### config.mk
export PLATFORM = ihp-sg13g2
export DESIGN_NAME = overflow_reporter
export DESIGN_NICKNAME = d
export VERILOG_FILES = /design/src/rtl/overflow_reporter.sv
export SDC_FILE = /design/constraint.sdc
export NUM_CORES = 1
export LEC_CHECK = 0
export ABC_AREA = 1
export BUFFER_PORTS_ARGS = -buffer_cell sg13g2_buf_2
export CORE_ASPECT_RATIO = 1.4
export CORE_MARGIN = 22
export CORE_UTILIZATION = 40
export CTS_BUF_LIST = sg13g2_buf_8
export CTS_CLUSTER_DIAMETER = 200
export DETAILED_ROUTE_END_ITERATION = 10
export SLEW_MARGIN = 20
export SYNTH_ARGS = -nofsm -noshare
export SYNTH_HDL_FRONTEND = slang
export SYNTH_SLANG_ARGS = --single-unit
### constraint.sdc
create_clock -name clk -period 0.85 [get_ports clk]
set_input_delay 0.17 -clock clk [delete_from_list [all_inputs] [get_ports clk]]
set_output_delay 0.17 -clock clk [all_outputs]
set_load 0.05 [all_outputs]
### src/rtl/overflow_reporter.sv
// Snapshots the sticky detector overflow flags, streams them as a valid/ready report,
// then pulses oflow_Clr. Per-channel rise counters are added when OFLOW_COUNT_EN is defined.
module overflow_reporter #(
    parameter int N_CH       = 8,
    parameter int CLR_CYCLES = 2
) (
    input  logic            clk,
    input  logic            rst_n,
    input  logic [N_CH-1:0] oflow_state,
    input  logic            rd_req,
    input  logic            out_ready,
    output logic            out_valid,
    output logic [15:0]     out_data,
    output logic            out_last,
    output logic            oflow_Clr,
    output logic            busy
);

`ifdef OFLOW_COUNT_EN
    localparam int N_WORDS = N_CH + 2;
`else
    localparam int N_WORDS = 2;
`endif
    localparam logic [4:0] LAST_IDX = 5'(N_WORDS - 1);
    localparam logic [3:0] CLR_LAST = 4'(CLR_CYCLES - 1);

    typedef enum logic [1:0] {
        ST_IDLE  = 2'd0,
        ST_SNAP  = 2'd1,
        ST_SEND  = 2'd2,
        ST_CLEAR = 2'd3
    } state_t;

    state_t               state_q, state_d;
    logic [N_CH-1:0]      stk_q, stk_d;
    logic [N_CH-1:0]      snap_q, snap_d;
    logic [4:0]           idx_q, idx_d;
    logic [3:0]           clr_cnt_q, clr_cnt_d;
    logic                 out_valid_q, out_valid_d;
    logic                 out_last_q, out_last_d;
    logic [15:0]          out_data_q, out_data_d;
    logic                 clr_q, clr_d;
    logic                 busy_q, busy_d;
    logic                 hs_s;
    logic                 clr_entry_s;
    logic [N_CH-1:0][7:0] cnt_snap_s;

    function automatic logic [15:0] word_at(input logic [4:0]           k,
                                            input logic [N_CH-1:0]      snap,
                                            input logic [N_CH-1:0][7:0] cs);
        logic [15:0] w;
        w = 16'h0000;
        if (k == 5'd0) begin
            w = {8'hA5, 8'(N_CH)};
        end else if (k == 5'd1) begin
            w = 16'(snap);
        end else begin
            for (int i = 0; i < N_CH; i++) begin
                if (k == 5'(i + 2)) begin
                    w = {8'(i), cs[i]};
                end else begin
                    w = w;
                end
            end
        end
        return w;
    endfunction

    assign hs_s        = out_valid_q && out_ready;
    assign clr_entry_s = (state_q == ST_SEND) && hs_s && out_last_q;

`ifdef OFLOW_COUNT_EN
    logic [N_CH-1:0][7:0] cnt_q, cnt_d;
    logic [N_CH-1:0][7:0] cnt_snap_q, cnt_snap_d;
    logic [N_CH-1:0]      prev_q;

    // Rise counters: saturate at 255, frozen in CLEAR, reported channels zeroed on CLEAR entry.
    always_comb begin
        cnt_d = cnt_q;
        for (int i = 0; i < N_CH; i++) begin
            if (state_q == ST_CLEAR) begin
                cnt_d[i] = cnt_q[i];
            end else if (clr_entry_s && snap_q[i]) begin
                cnt_d[i] = 8'h00;
            end else if (oflow_state[i] && !prev_q[i] && (cnt_q[i] != 8'hFF)) begin
                cnt_d[i] = cnt_q[i] + 8'h01;
            end else begin
                cnt_d[i] = cnt_q[i];
            end
        end
        if (state_q == ST_SNAP) begin
            cnt_snap_d = cnt_d;
        end else begin
            cnt_snap_d = cnt_snap_q;
        end
    end

    // Counter, counter snapshot and edge-reference registers.
    always_ff @(posedge clk or negedge rst_n) begin
        if (!rst_n) begin
            cnt_q      <= '0;
            cnt_snap_q <= '0;
            prev_q     <= '0;
        end else begin
            cnt_q      <= cnt_d;
            cnt_snap_q <= cnt_snap_d;
            prev_q     <= oflow_state;
        end
    end

    assign cnt_snap_s = cnt_snap_q;
`else
    assign cnt_snap_s = '0;
`endif

    // FSM state register.
    always_ff @(posedge clk or negedge rst_n) begin
        if (!rst_n) begin
            state_q <= ST_IDLE;
        end else begin
            state_q <= state_d;
        end
    end

    // FSM next-state logic; requests outside IDLE are dropped.
    always_comb begin
        state_d = state_q;
        case (state_q)
            ST_IDLE: begin
                if (rd_req) state_d = ST_SNAP;
                else        state_d = ST_IDLE;
            end
            ST_SNAP: begin
                state_d = ST_SEND;
            end
            ST_SEND: begin
                if (hs_s && out_last_q) state_d = ST_CLEAR;
                else                    state_d = ST_SEND;
            end
            ST_CLEAR: begin
                if (clr_cnt_q == CLR_LAST) state_d = ST_IDLE;
                else                       state_d = ST_CLEAR;
            end
            default: begin
                state_d = ST_IDLE;
            end
        endcase
    end

    // Datapath and registered-output next values.
    always_comb begin
        stk_d       = stk_q;
        snap_d      = snap_q;
        idx_d       = idx_q;
        clr_cnt_d   = 4'd0;
        out_valid_d = out_valid_q;
        out_data_d  = out_data_q;
        out_last_d  = out_last_q;

        // Bits raised after the snapshot survive the clear.
        if (state_q == ST_CLEAR) begin
            stk_d     = stk_q;
            clr_cnt_d = clr_cnt_q + 4'd1;
        end else if (clr_entry_s) begin
            stk_d = (stk_q | oflow_state) & ~snap_q;
        end else begin
            stk_d = stk_q | oflow_state;
        end

        case (state_q)
            ST_SNAP: begin
                snap_d      = stk_q | oflow_state;
                idx_d       = 5'd0;
                out_valid_d = 1'b1;
                out_data_d  = word_at(5'd0, snap_q, cnt_snap_s);
                out_last_d  = (LAST_IDX == 5'd0);
            end
            ST_SEND: begin
                if (hs_s && out_last_q) begin
                    out_valid_d = 1'b0;
                    out_data_d  = 16'h0000;
                    out_last_d  = 1'b0;
                end else if (hs_s) begin
                    idx_d      = idx_q + 5'd1;
                    out_data_d = word_at(idx_q + 5'd1, snap_q, cnt_snap_s);
                    out_last_d = ((idx_q + 5'd1) == LAST_IDX);
                end else begin
                    out_data_d = out_data_q;
                end
            end
            default: begin
                out_valid_d = 1'b0;
                out_data_d  = 16'h0000;
                out_last_d  = 1'b0;
            end
        endcase

        clr_d  = (state_d == ST_CLEAR);
        busy_d = (state_d != ST_IDLE);
    end

    // Datapath and output registers.
    always_ff @(posedge clk or negedge rst_n) begin
        if (!rst_n) begin
            stk_q       <= '0;
            snap_q      <= '0;
            idx_q       <= 5'd0;
            clr_cnt_q   <= 4'd0;
            out_valid_q <= 1'b0;
            out_data_q  <= 16'h0000;
            out_last_q  <= 1'b0;
            clr_q       <= 1'b0;
            busy_q      <= 1'b0;
        end else begin
            stk_q       <= stk_d;
            snap_q      <= snap_d;
            idx_q       <= idx_d;
            clr_cnt_q   <= clr_cnt_d;
            out_valid_q <= out_valid_d;
            out_data_q  <= out_data_d;
            out_last_q  <= out_last_d;
            clr_q       <= clr_d;
            busy_q      <= busy_d;
        end
    end

    assign out_valid = out_valid_q;
    assign out_data  = out_data_q;
    assign out_last  = out_last_q;
    assign oflow_Clr = clr_q;
    assign busy      = busy_q;

endmodule

## Word level (Yosys, flattened, before mapping)

Index checks and enable logic that the tools add are counted.
W data, S select, Z words.

| operators by class | value |
|---|---|
| add/sub/neg operators | 2 |
| eq/ne operators | 17 |
| muxes and demuxes | 26 |
| bitwise operators | 3 |
| reduce and logical (&&, ||, !) cells | 9 |

Operator list:

| cell | count |
|---|---|
| $mux W16 | 10 |
| $pmux W16 S2 | 1 |
| $eq A5 B3 Y1 const B | 4 |
| $eq A5 B4 Y1 const B | 2 |
| $mux W5 | 2 |
| $pmux W5 S2 | 1 |
| $mux W9 | 1 |
| $and A8 B8 Y8 | 1 |
| $mux W8 | 1 |
| $not A8 Y8 | 1 |
| $or A8 B8 Y8 | 1 |
| $pmux W2 S4 | 1 |
| $eq A2 B2 Y1 const B | 3 |
| $mux W1 | 6 |
| $add A5 B1 Y5 const B | 1 |
| $eq A5 B1 Y1 const B | 1 |
| $eq A5 B2 Y1 const B | 1 |
| $logic_not A5 Y1 | 1 |
| $add A4 B1 Y4 const B | 1 |
| $eq A4 B1 Y1 const B | 1 |
| $logic_and A1 B1 Y1 | 4 |
| $mux W4 | 1 |
| $ne A2 B2 Y1 const B | 2 |
| $reduce_bool A2 Y1 | 2 |
| 7 further kinds | 7 |

| storage, ports and cells | value |
|---|---|
| register bits after elaboration | 47 |
| input port bits | 12 |
| output and inout bits | 20 |
| logic and storage cells | 67 |

## Logic depth before layout (Yosys ltp)

Gate-level depths: netlist of run 1.

| logic depth | value |
|---|---|
| depth after elaboration | 14 |
| gate-level depth with buffers | 7 |

## Worst setup path before layout of run 1

OpenSTA, ideal clock, no wires.

| path | value |
|---|---|
| kind | flip-flop to flip-flop |
| from | reg out_valid_q, in the netlist out_valid |
| to | reg idx_q[1] |
| library setup time | 0.130 ns |
| arrival time | 0.841 ns |
| required time | 0.720 ns |
| setup slack | -0.121 ns |
| stages on the path, launching flop included | 7 |
| cell sequence | dfrbpq_1 > nand2_1 > inv_1 > nand3_1 > nand2_2 > nand3b_1 > o21ai_1 |

| between the ends | value |
|---|---|
| cells in the longest elaborated chain, start to end | 4 |

Ends and longest elaborated chain:

| element | RTL line | RTL |
|---|---|---|
| from (decl) | 39 | `logic out_valid_q, out_valid_d;` |
| from (signal assigned) | 219 | `out_valid_q <= out_valid_d;` |
| $logic_and A1 B1 Y1 * | 69 | `assign hs_s = out_valid_q && out_ready;` |
| $logic_and A1 B1 Y1 | 179 | `if (hs_s && out_last_q) begin` |
| $ne A2 B2 Y1 (no line) | n/a |  |
| $reduce_and A3 Y1 (no line) * | n/a |  |
| to (signal assigned) | 217 | `idx_q <= idx_d;` |
| to (decl) | 37 | `logic [4:0] idx_q, idx_d;` |

Mark *: on every way between the ends. The rest lies on a longest branch, timed or not.
A chain may end at the register's enable or synchronous reset.

## Worst setup path after layout of run 1

| path | value |
|---|---|
| from | reg idx_q[1] |
| to | reg out_data_q[9], in the netlist out_data[9] |

| between the ends | value |
|---|---|
| cells in the longest elaborated chain, start to end | 13 |

Ends and longest elaborated chain:

| element | RTL line | RTL |
|---|---|---|
| $add A5 B1 Y5 * | 185 | `out_data_d = word_at(idx_q + 5'd1, snap_q, cnt_snap_s);` |
| $eq A5 B3 Y1 | 59 | `if (k == 5'(i + 2)) begin` |
| $mux W16 (6 in series) | 59 |  |
| $mux W16 | 55 | `end else if (k == 5'd1) begin` |
| $mux W16 * | 53 | `if (k == 5'd0) begin` |
| $mux W16 * | 183 | `end else if (hs_s) begin` |
| $mux W16 * | 179 |  |
| $pmux W16 S2 * | 170 | `case (state_q)` |
| to (signal assigned) | 220 | `out_data_q <= out_data_d;` |
| to (decl) | 41 | `logic [15:0] out_data_q, out_data_d;` |

Mark *: on every way between the ends. The rest lies on a longest branch, timed or not. The select of a mux whose other input is x is not followed.

==> results of run 1 <==
-- worst reg2reg max path: cells and delay by family (launching register included) --
kind          cells  stage delay, ns
flops             1            0.21
simple gates      6            0.50
buf+inv           1            0.03
-- per-layer routing --
metal / global-route usage (%) / vias up / share of wire, %
Metal2: 12.9 / 681 / 59
Metal5: 0 / - / 0
Metal4: 0 / 0 / 1.1
Metal1: - / 893 / -
Metal3: 6.52 / 18 / 40
-- report_power, final --
part           internal, mW  switching (mW)
Clock                 0.802           0.524
Sequential             3.41           0.254
Combinational         0.896            1.17
-- synthesized netlist by cell type, types with 4 or more instances --
master           instances  area (um^2)
sg13g2_nor3_1            5         45.4
sg13g2_nor2_1           12         87.1
sg13g2_nor2b_1           4         36.3
sg13g2_a21oi_1          22          200
sg13g2_nand4_1           9         98.0
sg13g2_inv_1            19          103
sg13g2_nand3_1           9         81.6
sg13g2_nand2b_1          4         36.3
sg13g2_buf_1             5         36.3
sg13g2_nand2_2           5         54.4
sg13g2_o21ai_1          20          181
sg13g2_dfrbpq_1         43         2110
sg13g2_nand2_1          41          298
-- sequential cells by signal, indices dropped and copies added, names as in the netlist --
register / flops
busy: 1
clr_cnt_q: 4
idx_q: 5
oflow_Clr: 1
out_data: 12
out_last: 1
out_valid: 1
snap_q: 8
state_q: 2
stk_q: 8
-- timing repair --
item | in CTS | in global routing
pin swaps | 6 | 14
setup buffers | 6 | 5
endpoints found under the setup margin | 37 | 38
gates resized for setup | 15 | 25
-- cells by family after synthesis --
| family | share of synthesized area (%) |
|---|---|
| buf+inv | 6.46 |
| flops | 59.5 |
| other cells | 0.205 |
| compound gates | 11.5 |
| simple gates | 22.3 |
-- path summary, 6_finish.rpt --
kind / start / endpoint / slack (ns) / depth (start not counted)
min in group asynchronous: rst_n / idx_q[2] / 0.37 / 2
worst max register to register: idx_q[1] / out_data[9] / -0.01 / 7
worst max-delay path: idx_q[1] / out_data[9] / -0.01 / 7
max in group asynchronous: rst_n / snap_q[0] / 0.35 / 2
worst min register to register: clr_cnt_q[0] / clr_cnt_q[0] / 0.28 / 1
worst min-delay path: oflow_state[4] / snap_q[4] / 0.21 / 3
-- layout make-up --
class                           instances  area [um^2]
Sequential cell                        43         2120
Timing Repair Buffer                   74          780
Multi-Input combinational cell        137         1270
Fill cell                             478         4080
Inverter                               24          163
Clock inverter                          7         38.1
Clock buffer                            9          212
Tie cell                                3         21.8
-- per-stage QoR --
stage / TNS (ns) / setup WS [ns] / utilization (%) / total power, mW
2_1_floorplan: 0 / 0.00169 / - / 4.74
4_1_cts: -0.0462 / -0.0188 / 50.7 / 6.87
3_5_place_dp: -1.27 / -0.0611 / 46.8 / 5.43
5_1_grt: -1.23 / -0.0748 / 53.1 / 7.42
3_3_place_gp: -1.10 / -0.0548 / 46.8 / 5.39
6_report: -0.0280 / -0.0141 / 53.1 / 7.05
==> results by stage, run 1 <==
Detailed routing:
- Before antenna repair, the detailed router went through 4 iterations.
- The number of nets with antenna violations after routing is 0.
- After detailed routing, the number of vias per cell comes to 5.36.
- After detailed routing, the total wire length is 6.24 mm.
- The post-route DRC violation count is 0.
- Dividing the detail-routed wire length by the instance count gives 21.0 um.
- For this block, the via count after detailed routing is 1592.
- The detailed router's first-iteration violation count is 69.
- Wire segments on Metal3 add up to 2.47 mm in the final route.
- The total routed wire length on the Metal2 layer is 3.71 mm.
- The amount of wire on Metal4 after detailed routing is 69 um.

Outcome:
- The flow ran to the end, but the final reports show violations.
- The final reports fail on setup timing.

Final layout:
- Relative to the synthesized area, the layout overhead comes to 30.2%.
- Cells with a size suffix above 1 make up 31.6% of the layout.
- The antenna diode instance count is 0.
- The finished cells cover 4610 um^2.
- The number of nets in the layout is 304.
- The number of standard cells in the final layout excluding fillers is 297.
- The library cells used most frequently in the layout, excluding fill and tap cells, are sg13g2_dfrbpq_1 (37), sg13g2_buf_2 (37), sg13g2_nand2_1 (36).

Logic synthesis:
- The cell count after synthesis came out at 214.
- The total standard cell area after synthesis is 3540 um^2.
- Synthesis inferred 43 register bits.
- The post-synthesis sequential area ratio is 59.5%.
- Among all flip-flop cells after synthesis, the most frequent one is sg13g2_dfrbpq_1.
- The number of warnings issued by yosys is 1.
- The average cell area after synthesis is 16.5 um^2.
- The number of distinct library cell variants in the gate-level netlist after synthesis is 23.

Timing:
- The highest clock rate is 1.16 GHz.
- In this run the tightest slew margin relative to its limit is 92.0%.
- The count of pins over their slew limit is 0.
- The number of max-fanout violations in the final report came to 0.
- The measured slew at the worst slew-check pin is 0.200 ns.
- Subtracting the final worst setup slack from the clock period gives 0.864 ns.
- The worst path setup slack after routing is -0.0141 ns.
- The total count of hold-check failures in the final report was 0.
- The final setup violation count is 3.
- The final cycle utilization of the critical path is 102%.
- The worst hold margin is 0.209 ns.
- Setup repair after global routing could not meet its margin everywhere.
- Between clock sinks in the finished design, the worst skew comes to 0.00594 ns.

Power:
- In this run the static leakage power is 288 nW.
- Across the VDD grid, the largest voltage drop is 11.5 mV.
- Power spread over the standard cell area amounts to 1530 nW/um^2.

Hold path:
- The type of the worst min-delay path is in -> reg.

Worst setup path:
- The signal on the critical path passes through inv_4, nand2_2, nor2_2, nand3_1, nand2_1, nand2_1, nand2_1.
- By instance count, the cell type seen most on the critical path is sg13g2_nand2_1.
- STA puts the critical path data required time at 0.90 ns.
- The launching element type of the critical path is a register.
- The largest incremental delay on the critical path is 0.21 ns.
- The category of the most critical setup path is reg -> reg.
- Of all nets on the critical path, the largest fanout is 4.
- The cell with the biggest individual delay on the critical path is sg13g2_dfrbpq_2.
- The kind of capture point of the worst setup path is a register.
- The kind of cell with the highest combined delay on the critical path is simple AND/OR/NAND/NOR gates.
- The number of buffers and inverters on the critical path is 1.
- At the worst endpoint, the arrival time is 0.92 ns.

Placed design:
- Detailed placement ended at an HPWL of 4.80 mm.
- The instance area at placement is 4060 um^2.
- Input and output buffers added on the ports amount to 28.
- The number of cells in the design after placement is 272.
- The placer congestion estimate is 0.499.

Clocking:
- The clock slew seen by the registers of the worst setup and hold paths is 0.03 ns.
- The clock tree from TritonCTS is built.
- The number of buffers inserted for hold repair after clock tree synthesis is 0.
- The clock root buffer is sg13g2_buf_8.
- The longest clock path from root to sink contains 2 buffers.
- The clock reaches the later pin of the worst-skew pair after 0.17 ns.
- The TritonCTS buffer count is 9.
- The tree built by TritonCTS fans out to 43 sinks.
- CTS built an H-tree with a depth of 3.

Floorplan:
- The region available for standard cell placement spans 8680 um^2.
- The row count is 29.
- The die area is 19200 um^2.
- The vertical die dimension is 155 um.
- In this run the count of I/O pins placed on the die edge is 32.
- The effective utilization at floorplan is 40.8%.
- The die boundary width is 123 um.
- During tapcell insertion the tool placed 0 well taps.

GRT:
- The remaining global-route overflow is 0.
- The via count of the first global-routing pass is 1578.
- The initial antenna violation count came to 0.
- The first global-routing pass estimated 9.65 mm of wire.
- Entering global routing, the biggest net connects 9 pins.
- The aggregate global-route resource usage is 4.63%.

Flow run:
- Across the run, the number of max-cap violations was 0.
(Power assumes the default switching activity.)
==> inputs of run 2 (changes only) <==
CORE_ASPECT_RATIO = 0.6   (was 1.4)
==> run 2 against run 1 <==
The run still ends with setup timing unresolved. Global-route usage rose by 0.32 points. First-iteration DRC count fell by 41%. Routed wire length rose by 13%. Total power rose by 2.6%. Utilization rose by 2.0 points. Clock power barely moved. Clock-buffer cell count did not move. Fmax fell by 5.2%. Via count rose by 7.9%. Clock skew fell by 0.00068 ns. Non-clock buffer count rose by 24. Sequential share of layout area fell by 1.7 points.
==> results by stage, run 2 (synthesis gave the netlist of run 1 again) <==
Hold path:
- The worst hold path depth is 3 (unchanged).
- The worst hold path begins at oflow_state[3].
- The type of the worst min-delay path is in -> reg.
- The path with the worst hold slack has its endpoint at snap_q[3].

Placed design:
- The placer congestion estimate was 0.489 (-2.0%).
- The number of cells in the design after placement is 285 (+4.8%).
- The instance area at placement came to 4210 um^2 (+3.6%).
- The estimated wirelength of the detail-placed design was 5.10 mm (+6.3%).
- The count of port buffers added during placement is 28 (unchanged).
- The post-place setup slack is -0.0865 ns (-0.0254 ns).

Timing:
- The worst max-slew margin expressed relative to the limit is 92.8% (+0.74 points).
- The count of pins over their slew limit is 0 (unchanged).
- The final cycle utilization of the critical path is 107% (+5.5 points).
- The number of max-fanout violations in the final report is 0 (unchanged).
- The minimum clock period was 0.911 ns (+0.0471 ns).
- The final setup violation count is 24 (+21).
- The post-route clock skew came to 0.00526 ns (-0.000683 ns).
- The highest clock rate is 1.10 GHz (-5.2%).
- The setup TNS is -0.644 ns (-0.616 ns).
- The worst hold margin is 0.206 ns (-0.00246 ns).
- The worst path setup slack after routing was -0.0612 ns (-0.0471 ns).
- The total count of hold-check failures in the final report is 0 (unchanged).
- The measured slew at the worst slew-check pin is 0.181 ns (-0.0186 ns).
- Setup repair after global routing could not meet its margin everywhere.

Floorplan:
- The die area is 19300 um^2 (+0.80%).
- The vertical die dimension came to 117 um (-25%).
- The effective utilization at floorplan is 40.7% (about the same).
- The row count is 19 (-34%).
- The total core area is 8690 um^2 (about the same).
- The die boundary width is 165 um (+34%).
- The tap cell instance count is 0 (unchanged).
- The top-level I/O count is 32 (unchanged).

Power:
- The switching share of power came to 28.7% (+1.1 points).
- The internal power contribution was 5.16 mW (+1.1%).
- The leakage power figure is 275 nW (-4.6%).
- The cell area power density is 1510 nW/um^2 (-1.2%).
- The sequential share of power is 50.9% (-1.1 points).
- The combinational share of power came to 30.9% (+1.7 points).
- The worst vdd rail ir drop was 26.2 mV (+130%).
- The share of power burned in the clock network is 18.2% (-0.6 points).
- The power consumption is 7.24 mW (+2.6%).
- The switching component of the power is 2.08 mW (+6.8%).

Final layout:
- The post-route core utilization is 55.1% (+2.0 points).
- The post-layout instance area is 4790 um^2 (+3.9%).
- The number of filler cells placed in the layout is 489 (+2.3%).
- The ratio of cells with drive above 1 in the final layout is 31.0% (-0.62 points).
- The antenna diode instance count was 0 (unchanged).
- Relative to the synthesized area, the layout overhead comes to 35.3%.
- In the layout the commonest cells are sg13g2_buf_1 (49), sg13g2_buf_2 (37), sg13g2_nand2_1 (36), sg13g2_dfrbpq_1 (36), sg13g2_inv_1 (22).
- The number of standard cells in the final layout excluding fillers is 319 (+7.4%).
- The number of nets in the layout is 328 (+7.9%).
- The number of flip-flops under the largest register name is 12 (unchanged).
- The most frequent standard cell in the layout excluding fill and tap cells is sg13g2_buf_1.

Worst setup path:
- The number of cells traversed by the worst register-to-register path is 6 (-1).
- The kind of capture point of the worst setup path is a register.
- The setup slack of the most critical reg-to-reg path is -0.06 ns (-0.05 ns).
- Traced cell by cell, the critical path runs through inv_1, nand2_1, nand2_2, buf_1, nand4_1, nand2_1.
- The kind of cell with the highest combined delay on the critical path is simple AND/OR/NAND/NOR gates.
- The endpoint required time on the critical path came to 0.90 ns (about the same).
- The critical path in this run is classified as reg -> reg.
- The startpoint identified for the worst register-to-register timing path is idx_q[3].
- The sum of buffers and inverters on the critical path came to 2 (+1).
- The largest incremental delay on the critical path is 0.21 ns (about the same).
- The most numerous cell on the critical path is sg13g2_nand2_1.
- The cell with the biggest individual delay on the critical path is sg13g2_dfrbpq_1.
- The critical-path maximum fanout is 5 (+1).
- The launching element type of the critical path is a register.
- The arrival time reported for the critical path endpoint came to 0.96 ns (+0.04 ns).
- In this run the critical register-to-register path is captured at out_data[3].

Clocking:
- The clock root buffer is sg13g2_buf_8.
- The number of buffers inserted for hold repair after clock tree synthesis came to 0 (unchanged).
- The source-to-sink clock delay at the later pin of the worst-skew pair is 0.17 ns (about the same).
- The TritonCTS buffer count is 9 (unchanged).
- The number of H-tree branching levels is 3 (unchanged).
- TritonCTS built the clock tree.
- The clock slew seen by the registers of the worst setup and hold paths is 0.03 ns (about the same).
- The number of clock sinks is 43 (unchanged).
- The maximum buffer depth of the clock tree is 2 (unchanged).

Detailed routing:
- The detailed-routing iteration count for the pre-antenna-repair pass is 4 (unchanged).
- The detailed router's first-iteration violation count came to 41 (-41%).
- The via count normalized by instance count is 5.39 (+0.47%).
- The post-route DRC violation count is 0 (unchanged).
- The via total after detailed routing was 1718 (+7.9%).
- The number of nets with antenna violations after routing is 0 (unchanged).
- The total wire length is 7.07 mm (+13%).
- The average wire per cell in the routed design is 22.2 um (+5.5%).

GRT:
- The initial antenna violation count was 0 (unchanged).
- The via count of the first global-routing pass is 1805 (+14%).
- The pin count of the biggest net entering global routing was 9 (unchanged).
- The remaining global-route overflow came to 0 (unchanged).
- The aggregate global-route resource usage was 4.95% (+0.32 points).
- The global-route wire length before repair is 10.6 mm (+10%).

Outcome:
- The run finished, with violations left.
- The final reports fail on setup timing.

Flow run:
- The max-capacitance violation count is 0 (unchanged).
[run 2: timing repair]
action,CTS,global route
resized for setup,18,22
pin swaps,14,12
setup endpoints to repair,24,36
setup buffers,11,12
[run 2: cell type report]
cell class | instances | area [um^2] | share of cell area (%)
Sequential cell | 43 | 2120 | 44.3
Tie cell | 3 | 21.8 | 0.455
Inverter | 24 | 169 | 3.53
Clock inverter | 5 | 27.2 | 0.569
Timing Repair Buffer | 98 | 960 | 20.1
Multi-Input combinational cell | 137 | 1280 | 26.7
Clock buffer | 9 | 212 | 4.44
[run 2: how the worst max path moves through the flow]
stage	start	end	slack (ns)	cells after the start
after floorplan	out_valid	idx_q[1]	0.002	6
after global placement	state_q[0]	out_data[5]	-0.07	6
after detailed placement	state_q[0]	out_data[1]	-0.09	6
after CTS	idx_q[2]	out_data[1]	-0.05	7
after global routing	idx_q[3]	out_data[1]	-0.13	6
final	idx_q[3]	out_data[3]	-0.06	6
[run 2: worst reg2reg max path: stages, from the launching register on]
cell,delay (ns)
sg13g2_dfrbpq_1,0.21
sg13g2_inv_1,0.06
sg13g2_nand2_1,0.10
sg13g2_nand2_2,0.10
sg13g2_buf_1,0.09
sg13g2_nand4_1,0.17
sg13g2_nand2_1,0.06
[run 2: power groups by stage]
| stage | Sequential (mW) | Clock [mW] | Combinational [mW] |
|---|---|---|---|
| after floorplan | 3.89 | 0 | 0.849 |
| after global placement | 3.65 | 0 | 1.84 |
| after detailed placement | 3.65 | 0 | 1.87 |
| after CTS | 3.66 | 1.34 | 2.04 |
| after global routing | 3.73 | 1.42 | 2.43 |
| final | 3.69 | 1.32 | 2.23 |
[run 2: layer usage]
layer	wire [um]	vias up	track usage (%)
Metal5	0	-	0
Metal4	15	0	0
Metal3	3530	8	9.39
Metal2	3520	769	10.5
Metal1	-	941	-
